[src/rtl/quad_pkg.sv]
// Shared definitions for the quadrature decoder.
// The {A,B} channel pair steps through the Gray sequence 00 -> 10 -> 11 -> 01 -> 00 going forward
// (A leads B). Reverse motion walks the same ring in the opposite order.
package quad_pkg;

  localparam logic       DIR_FWD     = 1'b0;
  localparam logic       DIR_REV     = 1'b1;
  localparam logic [7:0] ERR_CNT_MAX = 8'hFF;

  // Classification of one prev -> curr transition of the filtered {A,B} pair.
  typedef enum logic [1:0] {
    MoveNone,
    MoveFwd,
    MoveRev,
    MoveIllegal
  } move_e;

  // Forward successor of a 2-bit {A,B} state.
  function automatic logic [1:0] fwd_next(input logic [1:0] ab);
    logic [1:0] nxt;
    unique case (ab)
      2'b00:   nxt = 2'b10;
      2'b10:   nxt = 2'b11;
      2'b11:   nxt = 2'b01;
      default: nxt = 2'b00;
    endcase
    return nxt;
  endfunction

  // Reverse successor of a 2-bit {A,B} state.
  function automatic logic [1:0] rev_next(input logic [1:0] ab);
    logic [1:0] nxt;
    unique case (ab)
      2'b00:   nxt = 2'b01;
      2'b01:   nxt = 2'b11;
      2'b11:   nxt = 2'b10;
      default: nxt = 2'b00;
    endcase
    return nxt;
  endfunction

endpackage

[src/rtl/quad_input_filter.sv]
// Two-flop synchronizer followed by a persistence filter for one raw encoder channel.
// The filtered output only takes a new level once the synchronized input has differed from it
// for FILTER_LEN consecutive cycles; shorter pulses are discarded.
// Ports:
//   clk_i   system clock
//   rst_ni  asynchronous active-low reset
//   raw_i   raw channel, asynchronous to clk_i
//   filt_o  synchronized, glitch-filtered channel level
module quad_input_filter #(
  parameter int unsigned FILTER_LEN = 4
) (
  input  logic clk_i,
  input  logic rst_ni,
  input  logic raw_i,
  output logic filt_o
);

  localparam int unsigned CntW = (FILTER_LEN > 1) ? $clog2(FILTER_LEN) : 1;
  localparam logic [CntW-1:0] CntMax = CntW'(FILTER_LEN - 1);

  logic            sync1_q, sync2_q;
  logic            filt_q, filt_d;
  logic [CntW-1:0] cnt_q, cnt_d;

  always_ff @(posedge clk_i or negedge rst_ni) begin
    if (!rst_ni) begin
      sync1_q <= 1'b0;
      sync2_q <= 1'b0;
      filt_q  <= 1'b0;
      cnt_q   <= '0;
    end else begin
      sync1_q <= raw_i;
      sync2_q <= sync1_q;
      filt_q  <= filt_d;
      cnt_q   <= cnt_d;
    end
  end

  always_comb begin
    filt_d = filt_q;
    cnt_d  = cnt_q;
    if (sync2_q == filt_q) begin
      cnt_d = '0;
    end else if (cnt_q == CntMax) begin
      // This is the FILTER_LEN-th consecutive cycle at the new level.
      filt_d = sync2_q;
      cnt_d  = '0;
    end else begin
      cnt_d = cnt_q + CntW'(1);
    end
  end

  assign filt_o = filt_q;

endmodule

[src/rtl/quadrature_decoder.sv]
// Quadrature decoder: filters raw A/B encoder channels and turns every legal transition into a
// signed position count, direction, one-cycle step strobe and step-period measurement. Double-edge
// transitions are flagged and counted (saturating).
// Ports:
//   clk_i, rst_ni     clock, asynchronous active-low reset
//   enable_i          decode enable; low freezes all counting outputs
//   clr_i             synchronous clear of position, err_cnt and period state
//   a_i, b_i          raw channels (asynchronous)
//   position_o        signed step count, wraps modulo 2^COUNT_WIDTH
//   dir_o             direction of last valid step (0 forward, 1 reverse)
//   step_o, err_o     one-cycle pulses per valid step / illegal transition
//   err_cnt_o         saturating illegal-transition count
//   period_o          clk cycles between the last two valid steps (saturating)
//   period_valid_o    period came from two consecutive same-direction steps
module quadrature_decoder
  import quad_pkg::*;
#(
  parameter int unsigned COUNT_WIDTH  = 32,
  parameter int unsigned FILTER_LEN   = 4,
  parameter int unsigned PERIOD_WIDTH = 24
) (
  input  logic                    clk_i,
  input  logic                    rst_ni,
  input  logic                    enable_i,
  input  logic                    clr_i,
  input  logic                    a_i,
  input  logic                    b_i,
  output logic [COUNT_WIDTH-1:0]  position_o,
  output logic                    dir_o,
  output logic                    step_o,
  output logic                    err_o,
  output logic [7:0]              err_cnt_o,
  output logic [PERIOD_WIDTH-1:0] period_o,
  output logic                    period_valid_o
);

  logic        a_filt, b_filt;
  logic [1:0]  curr_ab, prev_q;
  move_e       move;

  logic [COUNT_WIDTH-1:0]  position_q, position_d;
  logic                    dir_q, dir_d;
  logic                    step_q, step_d;
  logic                    err_q, err_d;
  logic [7:0]              err_cnt_q, err_cnt_d;
  logic [PERIOD_WIDTH-1:0] timer_q, timer_d, timer_inc;
  logic [PERIOD_WIDTH-1:0] period_q, period_d;
  logic                    period_valid_q, period_valid_d;
  // Set once a valid step has been seen since reset/clear; gates period_valid.
  logic                    seen_step_q, seen_step_d;
  logic                    step_dir;

  quad_input_filter #(
    .FILTER_LEN(FILTER_LEN)
  ) u_filt_a (
    .clk_i (clk_i),
    .rst_ni(rst_ni),
    .raw_i (a_i),
    .filt_o(a_filt)
  );

  quad_input_filter #(
    .FILTER_LEN(FILTER_LEN)
  ) u_filt_b (
    .clk_i (clk_i),
    .rst_ni(rst_ni),
    .raw_i (b_i),
    .filt_o(b_filt)
  );

  assign curr_ab = {a_filt, b_filt};

  always_comb begin
    if (curr_ab == prev_q) begin
      move = MoveNone;
    end else if (curr_ab == fwd_next(prev_q)) begin
      move = MoveFwd;
    end else if (curr_ab == rev_next(prev_q)) begin
      move = MoveRev;
    end else begin
      move = MoveIllegal;
    end
  end

  assign timer_inc = (timer_q == '1) ? timer_q : timer_q + PERIOD_WIDTH'(1);
  assign step_dir  = (move == MoveRev) ? DIR_REV : DIR_FWD;

  always_comb begin
    position_d     = position_q;
    dir_d          = dir_q;
    step_d         = 1'b0;
    err_d          = 1'b0;
    err_cnt_d      = err_cnt_q;
    timer_d        = timer_q;
    period_d       = period_q;
    period_valid_d = period_valid_q;
    seen_step_d    = seen_step_q;
    if (clr_i) begin
      // Clear wins over any simultaneous step or error; dir and period are kept.
      position_d     = '0;
      err_cnt_d      = '0;
      timer_d        = '0;
      period_valid_d = 1'b0;
      seen_step_d    = 1'b0;
    end else if (enable_i) begin
      timer_d = timer_inc;
      unique case (move)
        MoveFwd, MoveRev: begin
          step_d         = 1'b1;
          position_d     = (move == MoveFwd) ? position_q + COUNT_WIDTH'(1)
                                             : position_q - COUNT_WIDTH'(1);
          dir_d          = step_dir;
          period_d       = timer_inc;
          timer_d        = '0;
          period_valid_d = seen_step_q && (dir_q == step_dir);
          seen_step_d    = 1'b1;
        end
        MoveIllegal: begin
          err_d = 1'b1;
          if (err_cnt_q != ERR_CNT_MAX) begin
            err_cnt_d = err_cnt_q + 8'd1;
          end
        end
        default: ;
      endcase
    end
  end

  always_ff @(posedge clk_i or negedge rst_ni) begin
    if (!rst_ni) begin
      prev_q         <= 2'b00;
      position_q     <= '0;
      dir_q          <= DIR_FWD;
      step_q         <= 1'b0;
      err_q          <= 1'b0;
      err_cnt_q      <= '0;
      timer_q        <= '0;
      period_q       <= '0;
      period_valid_q <= 1'b0;
      seen_step_q    <= 1'b0;
    end else begin
      // prev follows the filtered pair unconditionally so that disabled periods never
      // produce a burst of catch-up steps.
      prev_q         <= curr_ab;
      position_q     <= position_d;
      dir_q          <= dir_d;
      step_q         <= step_d;
      err_q          <= err_d;
      err_cnt_q      <= err_cnt_d;
      timer_q        <= timer_d;
      period_q       <= period_d;
      period_valid_q <= period_valid_d;
      seen_step_q    <= seen_step_d;
    end
  end

  assign position_o     = position_q;
  assign dir_o          = dir_q;
  assign step_o         = step_q;
  assign err_o          = err_q;
  assign err_cnt_o      = err_cnt_q;
  assign period_o       = period_q;
  assign period_valid_o = period_valid_q;

endmodule

[config.mk]
export PLATFORM = ihp-sg13g2
export DESIGN_NAME = quadrature_decoder
export DESIGN_NICKNAME = d
export VERILOG_FILES = /design/src/rtl/quad_pkg.sv /design/src/rtl/quad_input_filter.sv /design/src/rtl/quadrature_decoder.sv
export SDC_FILE = /design/constraint.sdc
export NUM_CORES = 1
export LEC_CHECK = 0
export BUFFER_PORTS_ARGS = -buffer_cell sg13g2_buf_2
export CORE_MARGIN = 20
export CORE_UTILIZATION = 30
export CTS_CLUSTER_DIAMETER = 40
export DETAILED_ROUTE_END_ITERATION = 8
export PLACE_DENSITY_LB_ADDON = 0.3
export REMOVE_ABC_BUFFERS = 1
export SETUP_SLACK_MARGIN = 0.2
export SYNTH_ARGS = -nofsm -noshare
export SYNTH_HDL_FRONTEND = slang
export SYNTH_HIERARCHICAL = 1
export SYNTH_SLANG_ARGS = --single-unit
[constraint.sdc]
create_clock -name clk_i -period 1.57 [get_ports clk_i]
set_clock_uncertainty 0.1 [all_clocks]
set_input_delay 0.157 -clock clk_i [delete_from_list [all_inputs] [get_ports clk_i]]
set_output_delay 0.157 -clock clk_i [all_outputs]
set_load 0.02 [all_outputs]
==> results of run 1 <==
state kept, by name (all words and copies together) (netlist names), 2 cells and up:
signal,flops
timer_q,24
u_filt_b/cnt_q,2
err_cnt_o,8
u_filt_a/cnt_q,2
prev_q,2
position_o,32
period_o,24
area by class of cell:
type                    count  area share [%]
inverters                  21          0.7256
flip-flops and latches    105           32.83
repair buffers            366           23.92
multi-input cells         531           37.52
clock buffers              17           4.756
clock inverters             7          0.2419
stage by stage:
step | area [µm²] | worst slack, ns
floorplan | 10630 | -0.5677
global placement | 12760 | -0.1245
detailed placement | 12760 | -0.05247
CTS | 15100 | 0.06192
global route | 15750 | -0.05856
finish | 15750 | 0.03155
synthesized netlist by cell type, types with 7 or more instances:
master	number	area, µm²
a21oi_1	57	517.1
nand2_1	59	428.2
o21ai_1	69	626.0
nand3_1	24	217.7
and2_1	10	90.72
or2_1	10	90.72
inv_1	21	114.3
nor2b_1	24	217.7
buf_1	58	420.9
nor4_1	19	206.8
xnor2_1	26	377.4
nor2_1	76	551.6
mux2_1	28	508.0
nand4_1	26	283.0
xor2_1	14	203.2
a22oi_1	10	108.5
nor3_1	28	254.0
dfrbpq_1	105	5144
or4_1	7	101.6
a21o_1	13	165.1
power breakdown:
| part | internal (mW) | total, mW | switching, mW |
|---|---|---|---|
| logic | 3.54 | 6.69 | 3.15 |
| clock network | 1.54 | 2.34 | 0.804 |
| registers | 4.41 | 4.70 | 0.295 |
| total | 9.48 | 13.7 | 4.25 |
worst register-to-register path: cells and delay by family (launching register included):
kind	cells	stage delay, ns
buf+inv	4	0.37
compound gates	2	0.28
mux	1	0.19
simple gates	3	0.28
flops	1	0.20
cell families after synthesis:
kind of cell / after synthesis
AOI/OAI and AO/OA: 150
xor gates and xnor gates: 40
buffers and inverters: 88
DFF: 105
muxes: 28
and+or+nand+nor: 313
final timing paths:
check                                           start  slack [ns]                    endpoint  cells after the start
max in group asynchronous                      rst_ni        0.81    err_cnt_o[3]$_DFFE_PN0P_                      3
min in group clk_i         u_filt_b/sync1_q$_DFF_PN0_        0.09  u_filt_b/sync2_q$_DFF_PN0_                      0
max                         position_o[2]$_DFFE_PN0P_        0.03  position_o[19]$_DFFE_PN0P_                     10
max reg2reg                 position_o[2]$_DFFE_PN0P_        0.03  position_o[19]$_DFFE_PN0P_                     10
min                                            rst_ni        0.05      timer_q[7]$_DFFE_PN0P_                      1
min reg2reg                u_filt_b/sync1_q$_DFF_PN0_        0.09  u_filt_b/sync2_q$_DFF_PN0_                      0
per-layer routing:
layer | track usage [%] | wire [µm] | vias to the layer above
Metal4 | 0.05632 | 761 | 2
Metal3 | 10.49 | 11600 | 136
Metal1 | - | - | 3236
Metal2 | 15.84 | 14140 | 2851
Metal5 | 0 | 21 | -
repair_timing:
item                                    CTS  global route
setup buffers                            79            32
endpoints found under the hold margin     3             0
pin swaps                                87            87
endpoints found under the setup margin   82            90
gates resized for setup                 145            75
hold buffers                              3             0
==> results.py, run 1 <==
metrics = {
    "outcome": {
        "status": "finished with violations",
        "violations": "fanout limit",
    },
    "placement": {
        "place_inst": 909,
        "place_congestion": 0.4950,
        "dp_hpwl_um": 19080,
        "numPortBuffers": 73,
    },
    "synth": {
        "synth.distinct_cells": 33,
        "syn_inst": 724,
        "synth-xor-area-share_pct": 5.205,
        "yosysSeqAreaShare_pct": 46.11,
        "synth_compound_area_share_pct": 12.83,
        "avgSynthCellArea_um2": 15.41,
        "yosys_most_used_dff": "dfrbpq_1",
        "synthMuxAreaShare_pct": 4.554,
        "ys_ff_latch": 105,
        "synthSimpleGateAreaFrac_pct": 25.54,
        "synth_area_mm2": 0.01115,
        "ys_warn_count": 5,
        "synth_comb_area_leader": "simple AND/OR/NAND/NOR gates",
    },
    "finish": {
        "utilization_pct": 43.31,
        "nets": 1048,
        "drive_gt1_share_pct": 29.42,
        "layout_common_cells": "191 x buf_1, 123 x buf_2, 89 x dfrbpq_1",
        "layout.cells.non_filler": 1047,
        "diodes": 0,
        "seq_area_mm2": 0.005173,
        "n_fill_cell": 2224,
        "mostFrequentLayoutCell": "buf_1",
        "area.growth.synth_to_final_pct": 41.23,
        "multi_input_area_mm2": 0.005911,
    },
    "cts": {
        "clk_latency_ns": 0.30,
        "clk_path_buf_depth": 2,
        "cts_sinks": 105,
        "cts_made_buffers": 17,
        "cts_root_buf": "buf_8",
        "cts-htree-levels": 4,
        "cts_tree": "built",
        "clk_pin_slew_ns": 0.03,
    },
    "sta": {
        "rsz0062_at_grt": "yes",
        "setup_tns_ns": 0,
        "max_freq_mhz": 650.0,
        "fin_crit_ns": 1.538,
        "worstMarginPinSlew_ns": 0.5325,
        "whs_ns": 0.04546,
        "fin_crit_sh_pct": 97.99,
        "slew_viol_final": 0,
        "drv_fanout": 1,
        "setup_violations": 0,
        "relSlewSlack_pct": 78.76,
        "hold_viol": 0,
    },
    "setup_path": {
        "cp_slowest_stage_delay_ns": 0.20,
        "crit_chain": "buf_8 -> nor4_2 -> buf_2 -> buf_1 -> nand2_1 -> a21oi_2 -> nor3_2 -> buf_2 -> a22oi_1 -> mux2_1",
        "worstPathMaxFanout": 6,
        "required_ns": 1.66,
        "endpoint_kind": "flop",
        "start_kind": "flop",
        "crit_top_cell": "buf_2",
        "path_delay_family": "buffers and inverters",
        "critPathBufInv": 4,
        "slowest_stage": "dfrbpq_2",
        "worstPathArrival_ns": 1.62,
        "critPathKind": "reg -> reg",
    },
    "global_route": {
        "grt_start_max_net_pins": 17,
        "grt_first_pass_wirelength_um": 41490,
        "gr-total-overflow": 0,
        "grt_pass1_vias": 6356,
        "track_usage_pct": 6.452,
        "antenna_found_initial": 0,
    },
    "pwr": {
        "p_leak_nw": 1392,
        "p_total_mw": 13.74,
        "power_density_mw_per_mm2": 872.0,
        "peakVddDrop_uv": 33220,
    },
    "die": {
        "core_mm2": 0.03638,
        "io_pins": 74,
        "initial_core_util_pct": 30.66,
        "fp.dieW_um": 232.8,
        "dieHeight_um": 232.8,
        "dieArea_mm2": 0.05421,
        "taps": 0,
        "num_rows": 50,
    },
    "drt": {
        "finalWirelength_um": 26530,
        "wl_per_cell_um": 25.33,
        "routed-via-count": 6225,
        "dr.pass1.iters": 5,
        "route.detailed.drc": 0,
        "antenna_left": 0,
        "avgViaCountPerCell": 5.946,
        "drt_iter0_markers": 279,
    },
    "hold_path": {
        "hp-class": "in -> async",
    },
    "job": {
        "cap_viol_max_count": 0,
    },
}
No activity file was read; power rests on OpenSTA's default activity.
==> run 2, diff against run 1 <==
--- a/config.mk
+++ b/config.mk
@@ -5,7 +5,9 @@
 export SDC_FILE = /design/constraint.sdc
 export NUM_CORES = 1
 export LEC_CHECK = 0
+export ABC_AREA = 1
 export BUFFER_PORTS_ARGS = -buffer_cell sg13g2_buf_2
+export CAP_MARGIN = 15
 export CORE_MARGIN = 20
 export CORE_UTILIZATION = 30
 export CTS_CLUSTER_DIAMETER = 40
==> run 2 against run 1 <==
  * Routed wire length is 9.0% lower
  * Sequential share of layout area is 1.0 points higher
  * Core utilization is 1.7 points higher
  * Flip-flop and latch count stayed put
  * Non-clock buffer count is 40 higher
  * The flow finishes with violations (fanout limit, setup timing)
  * Setup slack worse by 0.82 ns
  * Synthesized cell count is 2.3% lower
  * Count of clock-buffer cells in the layout stayed put
  * Critical path depth is 12 higher
  * Critical endpoint is now position_o[11]$_DFFE_PN0P_
  * Die area is 5.4% lower
  * Total power is 20% higher
  * Combinational power is 40% higher
==> results.py, run 2 <==
metrics = {
    "sta": {
        "rsz0062_at_grt": "yes",
        "setup_violations": 84,
        "slew_viol_final": 0,
        "worstMarginPinSlew_ns": 0.2604,
        "relSlewSlack_pct": 89.62,
        "max_freq_mhz": 423.7,
        "whs_ns": 0.02124,
        "drv_fanout": 1,
        "hold_viol": 0,
        "setup_ws_ns": -0.7899,
        "fin_crit_sh_pct": 150.3,
        "fin_crit_ns": 2.360,
    },
    "synth": {
        "netlist_top_cells_area": "dfrbpq_1 49%, o21ai_1 10%, nand2_1 6.5%, inv_1 5.4%, xnor2_1 5.1%",
        "yosys_most_used_dff": "dfrbpq_1",
        "synth.most_common_cell": "o21ai_1",
        "yosysSeqAreaShare_pct": 49.30,
        "synth.distinct_cells": 27,
        "ys_ff_latch": 105,
        "syn_inst": 707,
        "yosys.area.top_type": "dfrbpq_1",
        "synth_area_mm2": 0.01043,
        "ys_top_cells_by_count": "117 x o21ai_1, 105 x dfrbpq_1, 104 x inv_1",
        "synth_top_area_share_pct": 49.30,
        "avgSynthCellArea_um2": 14.76,
        "ys_warn_count": 5,
    },
    "die": {
        "initial_core_util_pct": 30.87,
        "io_pins": 74,
        "dieHeight_um": 226.5,
        "core_mm2": 0.03379,
        "dieArea_mm2": 0.05130,
        "num_rows": 48,
        "fp.dieW_um": 226.5,
        "taps": 0,
    },
    "finish": {
        "mostFrequentLayoutCell": "buf_1",
        "layout_common_cells": "266 x buf_1, 117 x o21ai_1, 105 x inv_1",
        "n_fill_cell": 2004,
        "nets": 1115,
        "layout.cells.non_filler": 1114,
        "area.growth.synth_to_final_pct": 45.79,
        "final_design_area_no_fill_mm2": 0.01521,
        "diodes": 0,
        "drive_gt1_share_pct": 24.15,
        "largest_reg_flops": 32,
    },
    "placement": {
        "dp_hpwl_um": 16810,
        "place_congestion": 0.4999,
        "numPortBuffers": 73,
        "placed_area_mm2": 0.01271,
        "place_inst": 983,
    },
    "outcome": {
        "violations": "fanout limit, setup timing",
        "status": "finished with violations",
    },
    "setup_path": {
        "required_ns": 1.65,
        "worstPathArrival_ns": 2.44,
        "start_kind": "flop",
        "endpoint_kind": "flop",
        "worstPathMaxFanout": 6,
        "critPathKind": "reg -> reg",
    },
    "drt": {
        "wl_metal3_um": 9950,
        "dr.pass1.iters": 4,
        "avgViaCountPerCell": 5.363,
        "antenna_left": 0,
        "wl_metal4_um": 675,
        "drt_iter0_markers": 206,
        "wl_per_cell_um": 21.67,
        "finalWirelength_um": 24140,
        "route.detailed.drc": 0,
        "wl_metal2_um": 13520,
        "routed-via-count": 5974,
    },
    "hold_path": {
        "hp-class": "in -> async",
    },
    "global_route": {
        "grt_first_pass_wirelength_um": 37810,
        "grt_start_max_net_pins": 17,
        "antenna_found_initial": 0,
        "gr-total-overflow": 0,
        "track_usage_pct": 6.278,
        "grt_pass1_vias": 6064,
    },
    "cts": {
        "clk_pin_slew_ns": 0.03,
        "cts_sinks": 105,
        "clk_path_buf_depth": 2,
        "cts_root_buf": "buf_8",
        "clk_latency_ns": 0.30,
        "cts_tree": "built",
        "cts_made_buffers": 17,
        "cts-htree-levels": 4,
    },
    "job": {
        "cap_viol_max_count": 0,
    },
    "pwr": {
        "p_leak_nw": 1273,
        "power_density_mw_per_mm2": 1082,
        "peakVddDrop_uv": 25150,
    },
}
[run 2: critical path, stage by stage (launching register included)]
cell	delay, ns
dfrbpq_1	0.19
xor2_1	0.15
nand2_2	0.12
buf_1	0.10
xnor2_1	0.14
nor2_2	0.08
nand3_1	0.13
nand2_1	0.07
nand3_1	0.10
nand2_2	0.05
nand3_1	0.15
buf_1	0.12
buf_1	0.07
buf_1	0.06
buf_1	0.06
buf_1	0.06
buf_1	0.06
buf_1	0.06
buf_2	0.07
o21ai_1	0.11
a21oi_1	0.09
o21ai_1	0.06
o21ai_1	0.05
[run 2: what timing repair did]
action	4_1_cts	5_1_grt
setup buffers	87	18
endpoints found under the hold margin	2	0
pin swaps	26	25
setup endpoints to repair	88	89
gates resized for setup	108	53
hold buffers	2	0
[run 2: power by group]
group	switching [mW]	total [mW]	internal, mW
sequential	0.279	4.75	4.48
clock	0.805	2.35	1.54
combinational	4.90	9.35	4.45
[run 2: routing by layer]
metal   up-vias  global-route usage, %  part of all wire [%]
Metal1     3191                      -                     -
Metal2     2646                  15.80                    56
Metal3      135                  9.835                    41
Metal4        2                 0.1542                   2.8
Metal5        -                      0                0.0083
[run 2: cell families after synthesis]
| kind of cell | share of synthesized area [%] |
|---|---|
| buffers and inverters | 7.583 |
| AO/OA/AOI/OAI | 14.71 |
| multiplexers | 3.478 |
| AND/OR/NAND/NOR | 19.50 |
| flip-flops | 49.30 |
| XOR/XNOR | 5.426 |
[run 2: worst paths after layout]
kind	start	endpoint	slack [ns]	depth (start not counted)
worst min register to register	u_filt_b/sync1_q$_DFF_PN0_	u_filt_b/sync2_q$_DFF_PN0_	0.09	0
worst max register to register	prev_q[0]$_DFF_PN0_	position_o[11]$_DFFE_PN0P_	-0.79	22
worst max-delay path	prev_q[0]$_DFF_PN0_	position_o[11]$_DFFE_PN0P_	-0.79	22
min in group clk_i	enable_i	err_o$_DFF_PN0_	0.05	4
max in group asynchronous	rst_ni	timer_q[4]$_DFFE_PN0P_	0.87	3
worst min-delay path	rst_ni	period_o[9]$_DFFE_PN0P_	0.02	1
[run 2: cell type report]
| type | instances | area, µm² | share of cell area, % |
|---|---|---|---|
| multi-input combinational | 472 | 4839 | 31.81 |
| timing repair buffer | 406 | 3819 | 25.11 |
| sequential | 105 | 5151 | 33.87 |
| clock inverter | 7 | 38.10 | 0.2505 |
| inverter | 107 | 613.3 | 4.032 |
| clock buffer | 17 | 749.3 | 4.927 |
[run 2: metrics by stage]
step | utilization [%] | setup TNS, ns | power [mW] | worst slack (ns)
finish | 45.01 | -50.57 | 16.45 | -0.7899
detailed placement | 37.62 | -45.94 | 11.45 | -0.7221
floorplan | - | -122.43 | 8.657 | -2.022
global route | 45.01 | -65.03 | 17.54 | -0.9932
global placement | 37.62 | -45.44 | 11.44 | -0.7076
CTS | 43.86 | -43.88 | 15.77 | -0.7241
